$ cat src/rtl/instr_fetch_queue.sv
// Instruction fetch queue: a single-outstanding fetch FSM feeding a DEPTH-entry {pc, word} FIFO.
// Optional macro IFQ_BYPASS_EN forwards a response straight to the core when the queue is empty.
module instr_fetch_queue #(
  parameter int                DATA_W   = 32,
  parameter int                ADDR_W   = 32,
  parameter int                DEPTH    = 4,
  parameter logic [ADDR_W-1:0] RESET_PC = '0
) (
  input  logic                      clk,
  input  logic                      reset,
  output logic                      mem_read,
  output logic [ADDR_W-1:0]         mem_addr,
  input  logic                      mem_ready,
  input  logic                      mem_rvalid,
  input  logic [DATA_W-1:0]         mem_rdata,
  input  logic                      redirect_valid,
  input  logic [ADDR_W-1:0]         redirect_pc,
  output logic [DATA_W-1:0]         instruction,
  output logic [ADDR_W-1:0]         instr_pc,
  output logic                      instr_valid,
  input  logic                      instr_ready,
  output logic [$clog2(DEPTH):0]    count
);

  localparam int PTR_W = $clog2(DEPTH);
  localparam int CNT_W = PTR_W + 1;
  localparam logic [CNT_W-1:0] FULL_CNT = CNT_W'(DEPTH);

  typedef enum logic [1:0] {IDLE, WAIT, DROP} state_t;

  state_t            state_q, state_d;
  logic [ADDR_W-1:0] fetch_pc_q, fetch_pc_d;
  logic [ADDR_W-1:0] req_pc_q;
  logic [CNT_W-1:0]  count_q, count_d;
  logic [PTR_W-1:0]  rd_ptr_q, rd_ptr_d;
  logic [PTR_W-1:0]  wr_ptr_q, wr_ptr_d;
  logic [ADDR_W-1:0] pc_mem   [DEPTH];
  logic [DATA_W-1:0] word_mem [DEPTH];

  logic req_fire;
  logic resp_fire;
  logic head_valid;
  logic bypass;
  logic push;
  logic pop;

  // Only IDLE issues, so the one in-flight slot is already reserved whenever count < DEPTH here.
  assign mem_read   = reset && (state_q == IDLE) && (count_q < FULL_CNT) && !redirect_valid;
  assign mem_addr   = reset ? fetch_pc_q : '0;
  assign req_fire   = mem_read && mem_ready;
  assign resp_fire  = (state_q == WAIT) && mem_rvalid;
  assign head_valid = (count_q != '0);

`ifdef IFQ_BYPASS_EN
  assign bypass = resp_fire && !head_valid && !redirect_valid;
`else
  assign bypass = 1'b0;
`endif

  assign push = resp_fire && !redirect_valid && !(bypass && instr_ready);
  assign pop  = head_valid && instr_ready && !redirect_valid;

  assign instr_valid = head_valid || bypass;
  assign instruction = head_valid ? word_mem[rd_ptr_q] : (bypass ? mem_rdata : '0);
  assign instr_pc    = head_valid ? pc_mem[rd_ptr_q]   : (bypass ? req_pc_q  : '0);
  assign count       = count_q;

  always_comb begin
    state_d    = state_q;
    fetch_pc_d = fetch_pc_q;
    count_d    = count_q;
    rd_ptr_d   = rd_ptr_q;
    wr_ptr_d   = wr_ptr_q;

    if (push) wr_ptr_d = wr_ptr_q + PTR_W'(1);
    if (pop)  rd_ptr_d = rd_ptr_q + PTR_W'(1);

    case ({push, pop})
      2'b10:   count_d = count_q + CNT_W'(1);
      2'b01:   count_d = count_q - CNT_W'(1);
      default: count_d = count_q;
    endcase

    case (state_q)
      IDLE: begin
        if (req_fire) begin
          fetch_pc_d = fetch_pc_q + ADDR_W'(4);
          state_d    = WAIT;
        end
      end
      WAIT:    if (mem_rvalid) state_d = IDLE;
      DROP:    if (mem_rvalid) state_d = IDLE;
      default: state_d = IDLE;
    endcase

    // A redirect flushes everything; a request already in flight must have its reply discarded.
    if (redirect_valid) begin
      fetch_pc_d = redirect_pc;
      count_d    = '0;
      rd_ptr_d   = '0;
      wr_ptr_d   = '0;
      if (((state_q == IDLE) && req_fire) || ((state_q == WAIT) && !mem_rvalid))
        state_d = DROP;
    end
  end

  always_ff @(posedge clk or negedge reset) begin
    if (!reset) begin
      state_q    <= IDLE;
      fetch_pc_q <= RESET_PC;
      count_q    <= '0;
      rd_ptr_q   <= '0;
      wr_ptr_q   <= '0;
    end else begin
      state_q    <= state_d;
      fetch_pc_q <= fetch_pc_d;
      count_q    <= count_d;
      rd_ptr_q   <= rd_ptr_d;
      wr_ptr_q   <= wr_ptr_d;
    end
  end

  always_ff @(posedge clk) begin
    if (req_fire) req_pc_q <= fetch_pc_q;
    if (push) begin
      pc_mem[wr_ptr_q]   <= req_pc_q;
      word_mem[wr_ptr_q] <= mem_rdata;
    end
  end

endmodule

$ cat config.mk
export PLATFORM = asap7
export DESIGN_NAME = instr_fetch_queue
export DESIGN_NICKNAME = d
export VERILOG_FILES = /design/src/rtl/instr_fetch_queue.sv
export SDC_FILE = /design/constraint.sdc
export NUM_CORES = 1
export LEC_CHECK = 0
export ABC_CLOCK_PERIOD_IN_PS = 340
export BUFFER_PORTS_ARGS = -buffer_cell BUFx2_ASAP7_75t_R
export CAP_MARGIN = 30
export CORE_MARGIN = 1
export CORE_UTILIZATION = 50
export CORNER = TC
export CTS_BUF_LIST = BUFx8_ASAP7_75t_R BUFx16f_ASAP7_75t_R
export CTS_CLUSTER_DIAMETER = 50
export DETAILED_ROUTE_END_ITERATION = 7
export PLACE_DENSITY_LB_ADDON = 0.05
export SLEW_MARGIN = 5
export SYNTH_ARGS = -nofsm -noshare
export SYNTH_HDL_FRONTEND = slang
export SYNTH_SLANG_ARGS = --single-unit
export TNS_END_PERCENT = 30
$ cat constraint.sdc
# times in ps, capacitances in fF
create_clock -name clk -period 340 [get_ports clk]
set_input_delay 34 -clock clk [delete_from_list [all_inputs] [get_ports clk]]
set_output_delay 34 -clock clk [all_outputs]
set_load 0.5 [all_outputs]
==> results of run 1 <==
## worst min-delay path, cell delays in order
cell                delay, ps
BUFx2_ASAP7_75t_R          15
BUFx2_ASAP7_75t_R          18
AO32x1_ASAP7_75t_R         19
AO21x1_ASAP7_75t_R         18
## cell usage after synthesis
cell                     instances  share of area, %
OA21x2_ASAP7_75t_R             156               7.1
AND3x1_ASAP7_75t_R              80               3.1
BUFx3_ASAP7_75t_R                5              0.19
OR5x1_ASAP7_75t_R                5              0.26
BUFx2_ASAP7_75t_R              131               4.2
NOR3x1_ASAP7_75t_R               1             0.071
BUFx6f_ASAP7_75t_R               1             0.065
INVx1_ASAP7_75t_R              181               3.5
NAND2x1_ASAP7_75t_R            218               8.4
OA211x2_ASAP7_75t_R            132               6.8
AND5x1_ASAP7_75t_R               3              0.15
OAI21x1_ASAP7_75t_R              2              0.10
DFFHQNx1_ASAP7_75t_R           288                37
TIEHIx1_ASAP7_75t_R              1             0.019
OR3x1_ASAP7_75t_R               21              0.81
DFFASRHQNx1_ASAP7_75t_R         41               6.9
XNOR2x2_ASAP7_75t_R              5              0.36
AO21x1_ASAP7_75t_R             166               6.4
AND4x1_ASAP7_75t_R               4              0.18
NAND3x2_ASAP7_75t_R              1              0.13
OR2x2_ASAP7_75t_R                9              0.35
OR4x1_ASAP7_75t_R               12              0.54
AO221x2_ASAP7_75t_R              1             0.071
AO222x2_ASAP7_75t_R              4              0.31
NAND3x1_ASAP7_75t_R              1             0.071
AOI21x1_ASAP7_75t_R             76               3.9
AO221x1_ASAP7_75t_R              9              0.58
NOR2x1_ASAP7_75t_R              74               2.9
OR4x2_ASAP7_75t_R                1             0.052
AND2x2_ASAP7_75t_R             117               4.5
AO22x1_ASAP7_75t_R               2              0.12
AO32x1_ASAP7_75t_R              11              0.57
## power by group
group / total (mW) / leakage [nW] / switching (mW) / internal, mW
Combinational: 0.913 / 189 / 0.371 / 0.543
Clock: 0.948 / 13.3 / 0.412 / 0.536
Sequential: 1.43 / 70.1 / 0.127 / 1.30
Total: 3.29 / 273 / 0.910 / 2.38
## worst max-delay path by stage
stage	depth (start not counted)	endpoint	slack, ps	startpoint
finish	7	instr_pc[2]	-17	rd_ptr_q[0]
global route	7	instr_pc[22]	-29	rd_ptr_q[0]
CTS	7	instr_pc[5]	-17	rd_ptr_q[0]
detailed placement	5	fetch_pc_q[31]	22	fetch_pc_q[3]
global placement	5	fetch_pc_q[31]	25	fetch_pc_q[3]
floorplan	5	fetch_pc_q[23]	37	fetch_pc_q[2]
## kinds of logic (layout without fill, tap and decap cells)
group	after synthesis	in the layout
other	1	41
flip-flops	329	329
XOR/XNOR	5	5
buffers and inverters	318	636
AND/OR/NAND/NOR	547	547
AO/OA/AOI/OAI	559	559
## cell type report
| type | instances | area (um^2) | area share (%) |
|---|---|---|---|
| tie cells | 41 | 1.793 | 0.6683 |
| well taps | 156 | 4.549 | 1.695 |
| clock buffers | 53 | 9.273 | 3.455 |
| flip-flops and latches | 329 | 99.52 | 37.09 |
| multi-input cells | 1111 | 109.4 | 40.76 |
| repair buffers | 382 | 34.96 | 13.03 |
| inverters | 181 | 7.932 | 2.956 |
| clock inverters | 20 | 0.9331 | 0.3477 |
## sequential cells by signal, indices dropped and copies added (netlist names)
signal      cells
word_mem      128
wr_ptr_q        2
fetch_pc_q     32
rd_ptr_q        2
req_pc_q       32
pc_mem        128
state_q         2
count           3
## what timing repair did
| item | CTS | global route |
|---|---|---|
| resized for setup | 88 | 9 |
| cloned | 17 | 0 |
| setup endpoints to repair | 64 | 64 |
| pin swaps | 27 | 20 |
| endpoints found under the hold margin | 206 | 1 |
| setup buffers | 10 | 3 |
| hold buffers | 130 | 1 |
## through the flow
stage / std cells / hold slack [ps] / TNS, ps
final: 2273 / 4.981 / -685.0
after global routing: 2273 / 0.2310 / -1450
after CTS: 2270 / 0.1977 / -779.5
after detailed placement: 2040 / 53.89 / 0
after global placement: 2040 / 53.34 / 0
after floorplan: 1799 / 12.84 / 0
## layer usage
| layer | part of all wire, % | vias up | track usage [%] | wire [um] |
|---|---|---|---|---|
| M1 | - | 6508 | - | - |
| M2 | 40 | 9228 | 27.73 | 2120 |
| M3 | 48 | 892 | 23.74 | 2550 |
| M4 | 9.0 | 132 | 3.348 | 473 |
| M5 | 2.2 | 0 | 2.011 | 115 |
| M6 | 0 | 0 | 0 | 0 |
| M7 | 0 | - | 0 | 0 |
==> PnR_summary.wiki, run 1 <==
{| class="wikitable"
! Metric !! Value
|-
| Startpoint class of the critical path || register
|-
| Growth of design area from synthesis to finish || 18.86%
|-
| CTS Buf Count || 41
|-
| Worst reg2reg path endpoint || pc_mem[0][22]
|-
| Post-layout utilization of the core || 60.04%
|-
| Time the final worst path needs with I/O delays and setup || 357.0 ps
|-
| Start of the worst register-to-register path || state_q[0]
|-
| Fin nets || 2157
|-
| Run status || complete, but fails checks
|-
| Clock tree from TritonCTS || done
|-
| Vias post-DR || 16760
|-
| Count of endpoints failing hold in the final timing report || 0
|-
| Post-place setup slack || between 20 and 25 ps
|-
| Largest net degree at the start of global routing || between 70 and 80
|-
| Total chip power || 3.287 mW
|-
| Synth warnings || 1
|-
| Vias in the first global route || 15365
|-
| Clock slew at the register clock pins of the worst setup and hold paths || 15 ps
|-
| Number of max-slew violations in the final report || 0
|-
| Internal reg-to-reg setup slack || 15 ps
|-
| DR WL/cell || 2.314 um
|-
| Highest net fanout along the worst path || 8
|-
| Post-Layout Inst Area || 268.4 um^2
|-
| Drt via density || 7.374
|-
| Worst path buffer plus inverter count || 4
|-
| XOR/XNOR Fraction of Synth Area || less than 1%
|-
| Gr usage total || 11.66%
|-
| Dominant delay contributor by cell family on the critical path || buffers and inverters
|-
| Final WS setup || -16.99 ps
|-
| Slew @ Worst Pin || about 130 ps
|-
| Instance area after placement || ~240 um^2
|-
| Critical Path RT || a little over 300 ps
|-
| Failing checks || setup timing
|-
| Static power due to leakage || between 200 and 300 nW
|-
| Worst IR Drop VDD || 5.622 mV
|-
| Floorplan Core Area || 446.9 um^2
|-
| Wire length of the first global-routing pass || 8.107 mm
|-
| Floorplan row count || 78
|-
| Filler instances || 2471
|-
| Final global-route overflow total || 0
|-
| Setup repair after global routing missed its margin || true
|-
| Post-synth design cell area || 225.8 um^2
|-
| Sinks on the clock net || 329
|-
| Antenna fix cells || 0
|-
| Worst rel slew slack || about three fifths
|-
| Most common cell after layout, fill and taps aside || DFFHQNx1_ASAP7_75t_R
|-
| Number of maximum-capacitance constraint violations || 0
|-
| Initial core utilization || 50.52%
|-
| Compound-Gate Fraction of Synth Area || 25.98%
|-
| Cell count after synthesis || 1759
|-
| Post-route clock skew || between 5 and 6 ps
|-
| DIE HEIGHT || 23.25 um
|-
| Critical path type || reg -> out
|-
| Power per cell area || 12250 nW/um^2
|-
| Capture endpoint of the worst hold path || fetch_pc_q[19]
|-
| Library cell used as clock root buffer || BUFx8_ASAP7_75t_R
|-
| X dimension of the die || 23.25 um
|-
| Worst stage delay on the critical path || 63 ps
|-
| Final Setup Violations || 62
|-
| Number of distinct library cells after synthesis || 32
|-
| Fmax achieved || 2801 MHz
|-
| Worst r2r path cells || 6
|-
| Syn Area/Cell || 0.1284 um^2
|-
| Commonest cells after routing, fill and taps aside || 288 x DFFHQNx1_ASAP7_75t_R, 282 x BUFx2_ASAP7_75t_R, 199 x NAND2x1_ASAP7_75t_R
|-
| Port bufs || between 150 and 200
|-
| Endpoint class of the critical path || output port
|-
| Share of layout cells above drive strength 1 || 41.80%
|-
| Total wirelength of the detailed-routed design || 5.259 mm
|-
| Flip-flop and latch count after synthesis || ~330
|-
| Sequential cell area fraction in the yosys report || 44.08%
|-
| Area of the die || 540.5 um^2
|-
| Final Cycle Share || 105.0%
|-
| Series of cell instances along the critical path || BUFx6f > BUFx12f > BUFx12f > NAND2x1 > OA211x2 > OA21x2 > BUFx3
|-
| Routability congestion estimate || ~0.55
|-
| Start point of the worst min-delay path || redirect_pc[19]
|-
| Highest-delay cell along the critical path || DFFASRHQNx1_ASAP7_75t_R
|-
| I/O pin total || between 150 and 200
|-
| Post-detailed-placement half-perimeter wirelength || 3.129 mm
|-
| Critical path data arrival time || 323 ps
|-
| Worst hold path depth || 4
|-
| Clock tree buffer depth || 3
|-
| Detailed-routing iteration count for the pre-antenna-repair pass || 4
|-
| Insertion delay of the later-clocked pin in the worst-skew pair || between 80 and 90 ps
|-
| Main combinational cell family by area after synthesis || compound AO/OA/AOI/OAI gates
|-
| Post-route ant nets || 0
|-
| Adder-cell share of the synthesized area || 0%
|-
| Most used cell, CP || BUFx12f_ASAP7_75t_R
|-
| Share of synthesized cell area in and, or, nand and nor gates || a little over a fifth
|-
| Count of H-tree levels built during CTS || 2
|-
| Drt first-iter violations || about 350
|-
| Hold WC Path Type || in -> reg
|-
| DR DRC count || 0
|}
Power figures use the tool's default switching activity.
==> run 2: changes to the inputs <==
--- a/config.mk
+++ b/config.mk
@@ -9,12 +9,13 @@
 export BUFFER_PORTS_ARGS = -buffer_cell BUFx2_ASAP7_75t_R
 export CAP_MARGIN = 30
 export CORE_MARGIN = 1
-export CORE_UTILIZATION = 50
+export CORE_UTILIZATION = 55
 export CORNER = TC
 export CTS_BUF_LIST = BUFx8_ASAP7_75t_R BUFx16f_ASAP7_75t_R
 export CTS_CLUSTER_DIAMETER = 50
 export DETAILED_ROUTE_END_ITERATION = 7
 export PLACE_DENSITY_LB_ADDON = 0.05
+export SETUP_SLACK_MARGIN = 10.0
 export SLEW_MARGIN = 5
 export SYNTH_ARGS = -nofsm -noshare
 export SYNTH_HDL_FRONTEND = slang
==> run 2 against run 1 <==
  * The flow still finishes with violations (setup timing)
  * Critical path depth decreased by 3
  * Clock power decreased by 4.3%
  * Cell count decreased by 1.2%
  * Hold slack got worse by 0.20 ps
  * Maximum frequency decreased by 1.5%
  * Via count decreased by 0.39%
  * Count of clock-buffer cells in the layout decreased by 4
==> PnR_summary.wiki, run 2 (synthesis gave the netlist of run 1 again) <==
{| class="wikitable"
! Metric !! Value
|-
| Highest net fanout along the worst path || 64
|-
| Final Setup Violations || slightly below 60
|-
| Count of endpoints failing hold in the final timing report || 0
|-
| Capture endpoint of the worst hold path || fetch_pc_q[18]
|-
| DR WL/cell || 2.287 um
|-
| Time the final worst path needs with I/O delays and setup || ~360 ps
|-
| Port bufs || 170
|-
| Endpoint class of the critical path || output port
|-
| Highest-delay cell along the critical path || DFFASRHQNx1_ASAP7_75t_R
|-
| Slew @ Worst Pin || 148.5 ps
|-
| Final WS setup || -22.59 ps
|-
| Routability congestion estimate || 0.5511
|-
| DIE HEIGHT || 22.26 um
|-
| I/O pin total || approximately 170
|-
| Post-route ant nets || 0
|-
| Sinks on the clock net || 329
|-
| Fmax achieved || 2758 MHz
|-
| Critical Path RT || about 300 ps
|-
| Count of H-tree levels built during CTS || 2
|-
| Vias in the first global route || 15384
|-
| Internal reg-to-reg setup slack || 14 ps
|-
| Fin nets || 2138
|-
| CTS Buf Count || ~40
|-
| Post-route clock skew || 5.674 ps
|-
| Drt first-iter violations || around 350
|-
| Worst path buffer plus inverter count || 2
|-
| Antenna fix cells || 0
|-
| Floorplan Core Area || 403.5 um^2
|-
| Total chip power || 3.216 mW
|-
| Share of layout cells above drive strength 1 || 41.82%
|-
| Drt via density || between 7 and 8
|-
| Worst IR Drop VDD || 4.413 mV
|-
| Growth of design area from synthesis to finish || 17.79%
|-
| Static power due to leakage || around 270 nW
|-
| Run status || complete, but fails checks
|-
| Commonest cells after routing, fill and taps aside || 296 x BUFx2_ASAP7_75t_R, 288 x DFFHQNx1_ASAP7_75t_R, 201 x INVx1_ASAP7_75t_R
|-
| Total wirelength of the detailed-routed design || 5.134 mm
|-
| Gr usage total || 12.27%
|-
| Wire length of the first global-routing pass || ~8.0 mm
|-
| Sum Neg Setup Slack || -758.6 ps
|-
| Clock tree buffer depth || 3
|-
| Power per cell area || 12090 nW/um^2
|-
| Regs by FF count || pc_mem x128, word_mem x128
|-
| Cell count after placement || between 2000 and 2500
|-
| Insertion delay of the later-clocked pin in the worst-skew pair || 85 ps
|-
| Launch point of the critical path || rd_ptr_q[1]
|-
| Start of the worst register-to-register path || state_q[0]
|-
| Post-detailed-placement half-perimeter wirelength || 2.955 mm
|-
| Series of cell instances along the critical path || BUFx12 > OA211x2 > OA21x2 > BUFx2
|-
| Dominant delay contributor by cell family on the critical path || compound AO/OA/AOI/OAI gates
|-
| Number of maximum-capacitance constraint violations || 0
|-
| Detailed-routing iteration count for the pre-antenna-repair pass || 4
|-
| Worst rel slew slack || between 50 and 60%
|-
| Worst stage delay on the critical path || 69 ps
|-
| Area of the die || 495.5 um^2
|-
| Largest net degree at the start of global routing || 75
|-
| Failing checks || setup timing
|-
| Worst reg2reg path endpoint || word_mem[1][22]
|-
| Post-Layout Inst Area || 265.9 um^2
|-
| Most common cell after layout, fill and taps aside || BUFx2_ASAP7_75t_R
|-
| Worst hold path depth || 4
|-
| Critical path data arrival time || 329 ps
|-
| Final global-route overflow total || 0
|-
| Final Cycle Share || 106.6%
|-
| Library cell used as clock root buffer || BUFx8_ASAP7_75t_R
|-
| Worst r2r path cells || 6
|-
| Floorplan row count || between 70 and 80
|-
| Start point of the worst min-delay path || redirect_pc[18]
|-
| DR DRC count || 0
|-
| Worst hold margin || 4.785 ps
|-
| Startpoint class of the critical path || register
|-
| Hold WC Path Type || in -> reg
|-
| Clock slew at the register clock pins of the worst setup and hold paths || 15 ps
|-
| X dimension of the die || between 20 and 25 um
|-
| Number of max-slew violations in the final report || 0
|-
| Clock tree from TritonCTS || done
|-
| Setup repair after global routing missed its margin || true
|-
| Vias post-DR || 16694
|-
| Critical path type || reg -> out
|-
| Initial core utilization || 55.95%
|-
| Instance area after placement || 239.4 um^2
|-
| Non-Filler Instances || 2245
|}
run 2: changes by cell type in the layout (fill, tap and decap cells not counted), moves of 3 or more:
cell	before	now
BUFx12f_ASAP7_75t_R	13	5
BUFx6f_ASAP7_75t_R	19	15
BUFx8_ASAP7_75t_R	54	49
INVx1_ASAP7_75t_R	197	201
BUFx4f_ASAP7_75t_R	7	0
BUFx2_ASAP7_75t_R	282	296
NAND2x1_ASAP7_75t_R	199	186
BUFx3_ASAP7_75t_R	50	31
BUFx16f_ASAP7_75t_R	3	6
NAND2x2_ASAP7_75t_R	19	32
run 2: what timing repair did:
action	4_1_cts	5_1_grt
pin swaps	8	25
hold buffers	126	5
cloned	10	3
endpoints found under the setup margin	65	76
setup buffers	5	3
gates resized for setup	56	22
hold endpoints to repair	205	5
run 2: worst max path at each step:
| stage | slack (ps) | depth (start not counted) | to |
|---|---|---|---|
| after detailed placement | 21 | 5 | fetch_pc_q[31] |
| after CTS | -13 | 7 | instruction[6] |
| after floorplan | 37 | 5 | fetch_pc_q[23] |
| after global placement | 25 | 5 | fetch_pc_q[31] |
| after global routing | -31 | 4 | instr_pc[30] |
| final | -23 | 4 | instr_pc[27] |
run 2: through the flow:
step,setup slack (ps),utilization [%]
after CTS,-13.30,65.23
after detailed placement,21.22,59.33
after global routing,-30.52,65.90
after global placement,24.88,59.33
after floorplan,37.08,-
final,-22.59,65.90
run 2: layer usage:
metal | global-route usage [%] | wire, um | vias up
M1 | - | - | 6469
M2 | 28.49 | 2015 | 9108
M3 | 25.61 | 2537 | 982
M4 | 3.083 | 450 | 135
M5 | 2.396 | 131 | 0
M6 | 0 | 0 | 0
M7 | 0 | 0 | -
run 2: worst reg2reg max path, delay by kind of cell (launching register included):
family	cells	stage delay [ps]
buffers and inverters	2	70
AND/OR/NAND/NOR	3	153
flip-flops	1	73
AO/OA/AOI/OAI	1	15
run 2: power breakdown:
group	switching (mW)	leakage, nW	internal, mW
logic	0.362	184	0.517
clock network	0.409	12.4	0.498
registers	0.131	70.1	1.30
run 2: final cells by class:
type / instances / area [um^2]
Tap cell: 148 / 4.316
Fill cell: 2184 / 137.6
Tie cell: 41 / 1.793
Sequential cell: 329 / 99.52
Timing Repair Buffer: 363 / 32.38
Clock inverter: 23 / 1.050
Inverter: 181 / 7.932
Clock buffer: 49 / 8.573
Multi-Input combinational cell: 1111 / 110.4
==> run 3: changes to the inputs <==
--- a/config.mk
+++ b/config.mk
@@ -20,4 +20,3 @@
 export SYNTH_ARGS = -nofsm -noshare
 export SYNTH_HDL_FRONTEND = slang
 export SYNTH_SLANG_ARGS = --single-unit
-export TNS_END_PERCENT = 30
==> run 3 against run 2 <==
  * The run still ends with setup timing unresolved
  * Highest routed layer unchanged
  * Via count is 0.19% higher
  * Global-route usage is 0.059 points higher
  * Worst setup slack better by 3.1 ps
  * Critical path type unchanged
  * Largest cell class unchanged
==> PnR_summary.wiki, run 3 (synthesis gave the netlist of run 1 again) <==
{| class="wikitable"
! Metric !! Value
|-
| Endpoint class of the critical path || output port
|-
| Worst hold path depth || 4
|-
| Non-Filler Instances || between 2000 and 2500
|-
| Post-detailed-placement half-perimeter wirelength || 2.955 mm
|-
| Highest net fanout along the worst path || 38
|-
| Power per cell area || 12100 nW/um^2
|-
| Floorplan row count || 74
|-
| Vias in the first global route || 15408
|-
| DR WL/cell || ~2.3 um
|-
| DR DRC count || 0
|-
| Post-route ant nets || 0
|-
| Fin nets || 2144
|-
| Worst rel slew slack || 55.80%
|-
| Hold WC Path Type || in -> reg
|-
| Most common cell after layout, fill and taps aside || BUFx2_ASAP7_75t_R
|-
| Slew @ Worst Pin || between 100 and 150 ps
|-
| Critical path data arrival time || 326 ps
|-
| Fmax achieved || ~2800 MHz
|-
| Regs by FF count || pc_mem x128, word_mem x128
|-
| Drt first-iter violations || 390
|-
| Initial core utilization || approximately 56%
|-
| Number of max-slew violations in the final report || 0
|-
| Gr usage total || 12.33%
|-
| Static power due to leakage || 269.6 nW
|-
| Worst IR Drop VDD || 4.238 mV
|-
| Failing checks || setup timing
|-
| Instance area after placement || roughly 240 um^2
|-
| Port bufs || 170
|-
| Growth of design area from synthesis to finish || 18.24%
|-
| Startpoint class of the critical path || register
|-
| Post-route clock skew || 5.412 ps
|-
| Antenna fix cells || 0
|-
| Cell count after placement || a little over 2000
|-
| Worst r2r path cells || 7
|-
| Final Setup Violations || 60
|-
| Run status || complete, but fails checks
|-
| Number of maximum-capacitance constraint violations || 0
|-
| CTS Buf Count || ~40
|-
| Routability congestion estimate || 0.5511
|-
| Total wirelength of the detailed-routed design || 5.192 mm
|-
| Count of H-tree levels built during CTS || 2
|-
| Setup repair after global routing missed its margin || true
|-
| I/O pin total || 171
|-
| Start point of the worst min-delay path || redirect_pc[18]
|-
| Floorplan Core Area || 403.5 um^2
|-
| Final Cycle Share || 105.7%
|-
| Sum Neg Setup Slack || -596.5 ps
|-
| Wire length of the first global-routing pass || 8.043 mm
|-
| Critical path type || reg -> out
|-
| Internal reg-to-reg setup slack || 17 ps
|-
| Insertion delay of the later-clocked pin in the worst-skew pair || 85 ps
|-
| Critical Path RT || 306 ps
|-
| Start of the worst register-to-register path || state_q[0]
|-
| Worst reg2reg path endpoint || fetch_pc_q[3]
|-
| Library cell used as clock root buffer || BUFx8_ASAP7_75t_R
|-
| Share of layout cells above drive strength 1 || a little over two fifths
|-
| Largest net degree at the start of global routing || 75
|-
| Detailed-routing iteration count for the pre-antenna-repair pass || 4
|-
| Post-Layout Inst Area || 266.9 um^2
|-
| Final WS setup || -19.52 ps
|-
| M3 WL || 2.591 mm
|-
| Capture endpoint of the worst hold path || fetch_pc_q[18]
|-
| Worst hold margin || 4.532 ps
|-
| Launch point of the critical path || rd_ptr_q[0]
|-
| Count of endpoints failing hold in the final timing report || 0
|-
| Clock slew at the register clock pins of the worst setup and hold paths || 15 ps
|-
| Wire length on M4 || between 400 and 500 um
|-
| Time the final worst path needs with I/O delays and setup || 359.5 ps
|-
| Clock tree buffer depth || 3
|-
| Sum of routed wire segments on M2 || roughly 2.0 mm
|-
| Drt via density || 7.430
|-
| X dimension of the die || about 22 um
|-
| Commonest cells after routing, fill and taps aside || 294 x BUFx2_ASAP7_75t_R, 288 x DFFHQNx1_ASAP7_75t_R, 201 x INVx1_ASAP7_75t_R
|-
| Sinks on the clock net || 329
|-
| Vias post-DR || 16726
|-
| Final global-route overflow total || 0
|-
| Area of the die || 495.5 um^2
|-
| Clock tree from TritonCTS || done
|-
| DIE HEIGHT || 22.26 um
|}
[run 3: cell types whose count changed in the layout (fill, tap and decap cells not counted), sizes merged]
| cell | previous run | this run |
|---|---|---|
| BUF | 412 | 418 |
[run 3: power breakdown]
group	switching [mW]	internal, mW
sequential	0.128	1.30
combinational	0.369	0.527
clock	0.409	0.498
[run 3: worst max-delay path, cell delays in order, from the launching register on]
cell	delay, ps
DFFASRHQNx1_ASAP7_75t_R	65
BUFx6f_ASAP7_75t_R	29
BUFx24_ASAP7_75t_R	32
NAND2x1_ASAP7_75t_R	25
OA211x2_ASAP7_75t_R	29
OA21x2_ASAP7_75t_R	21
BUFx2_ASAP7_75t_R	19
[run 3: area by class of cell]
type | instances | area (um^2)
fill | 2180 | 136.6
multi-input combinational | 1111 | 110.5
sequential | 329 | 99.52
timing repair buffer | 369 | 33.29
clock buffer | 49 | 8.573
inverter | 181 | 7.932
tap | 148 | 4.316
tie | 41 | 1.793
clock inverter | 23 | 1.050
[run 3: stage by stage]
step | util, % | power [mW] | setup slack [ps]
CTS | 65.47 | 3.207 | -13.28
global placement | 59.33 | 2.198 | 24.88
detailed placement | 59.33 | 2.203 | 21.22
global route | 66.15 | 3.328 | -25.59
finish | 66.15 | 3.231 | -19.52
floorplan | - | 2.004 | 37.08
[run 3: repair_timing]
item,in CTS,in global routing
hold buffers,126,5
cloned,12,5
resized for setup,69,18
setup buffers,7,3
hold endpoints to repair,205,5
pin swaps,4,22
endpoints found under the setup margin,65,76
[run 3: worst max-delay path by stage]
stage | to | depth (start not counted)
floorplan | fetch_pc_q[23] | 5
global placement | fetch_pc_q[31] | 5
detailed placement | fetch_pc_q[31] | 5
CTS | instr_pc[11] | 6
global route | instr_pc[22] | 6
finish | instruction[28] | 6
[run 3: routing by layer]
layer	vias to the layer above	track usage (%)	part of all wire [%]
M1	6481	-	-
M2	9151	28.52	38
M3	963	25.78	50
M4	131	3.153	9.2
M5	0	2.396	2.4
M6	0	0	0
M7	-	0	0
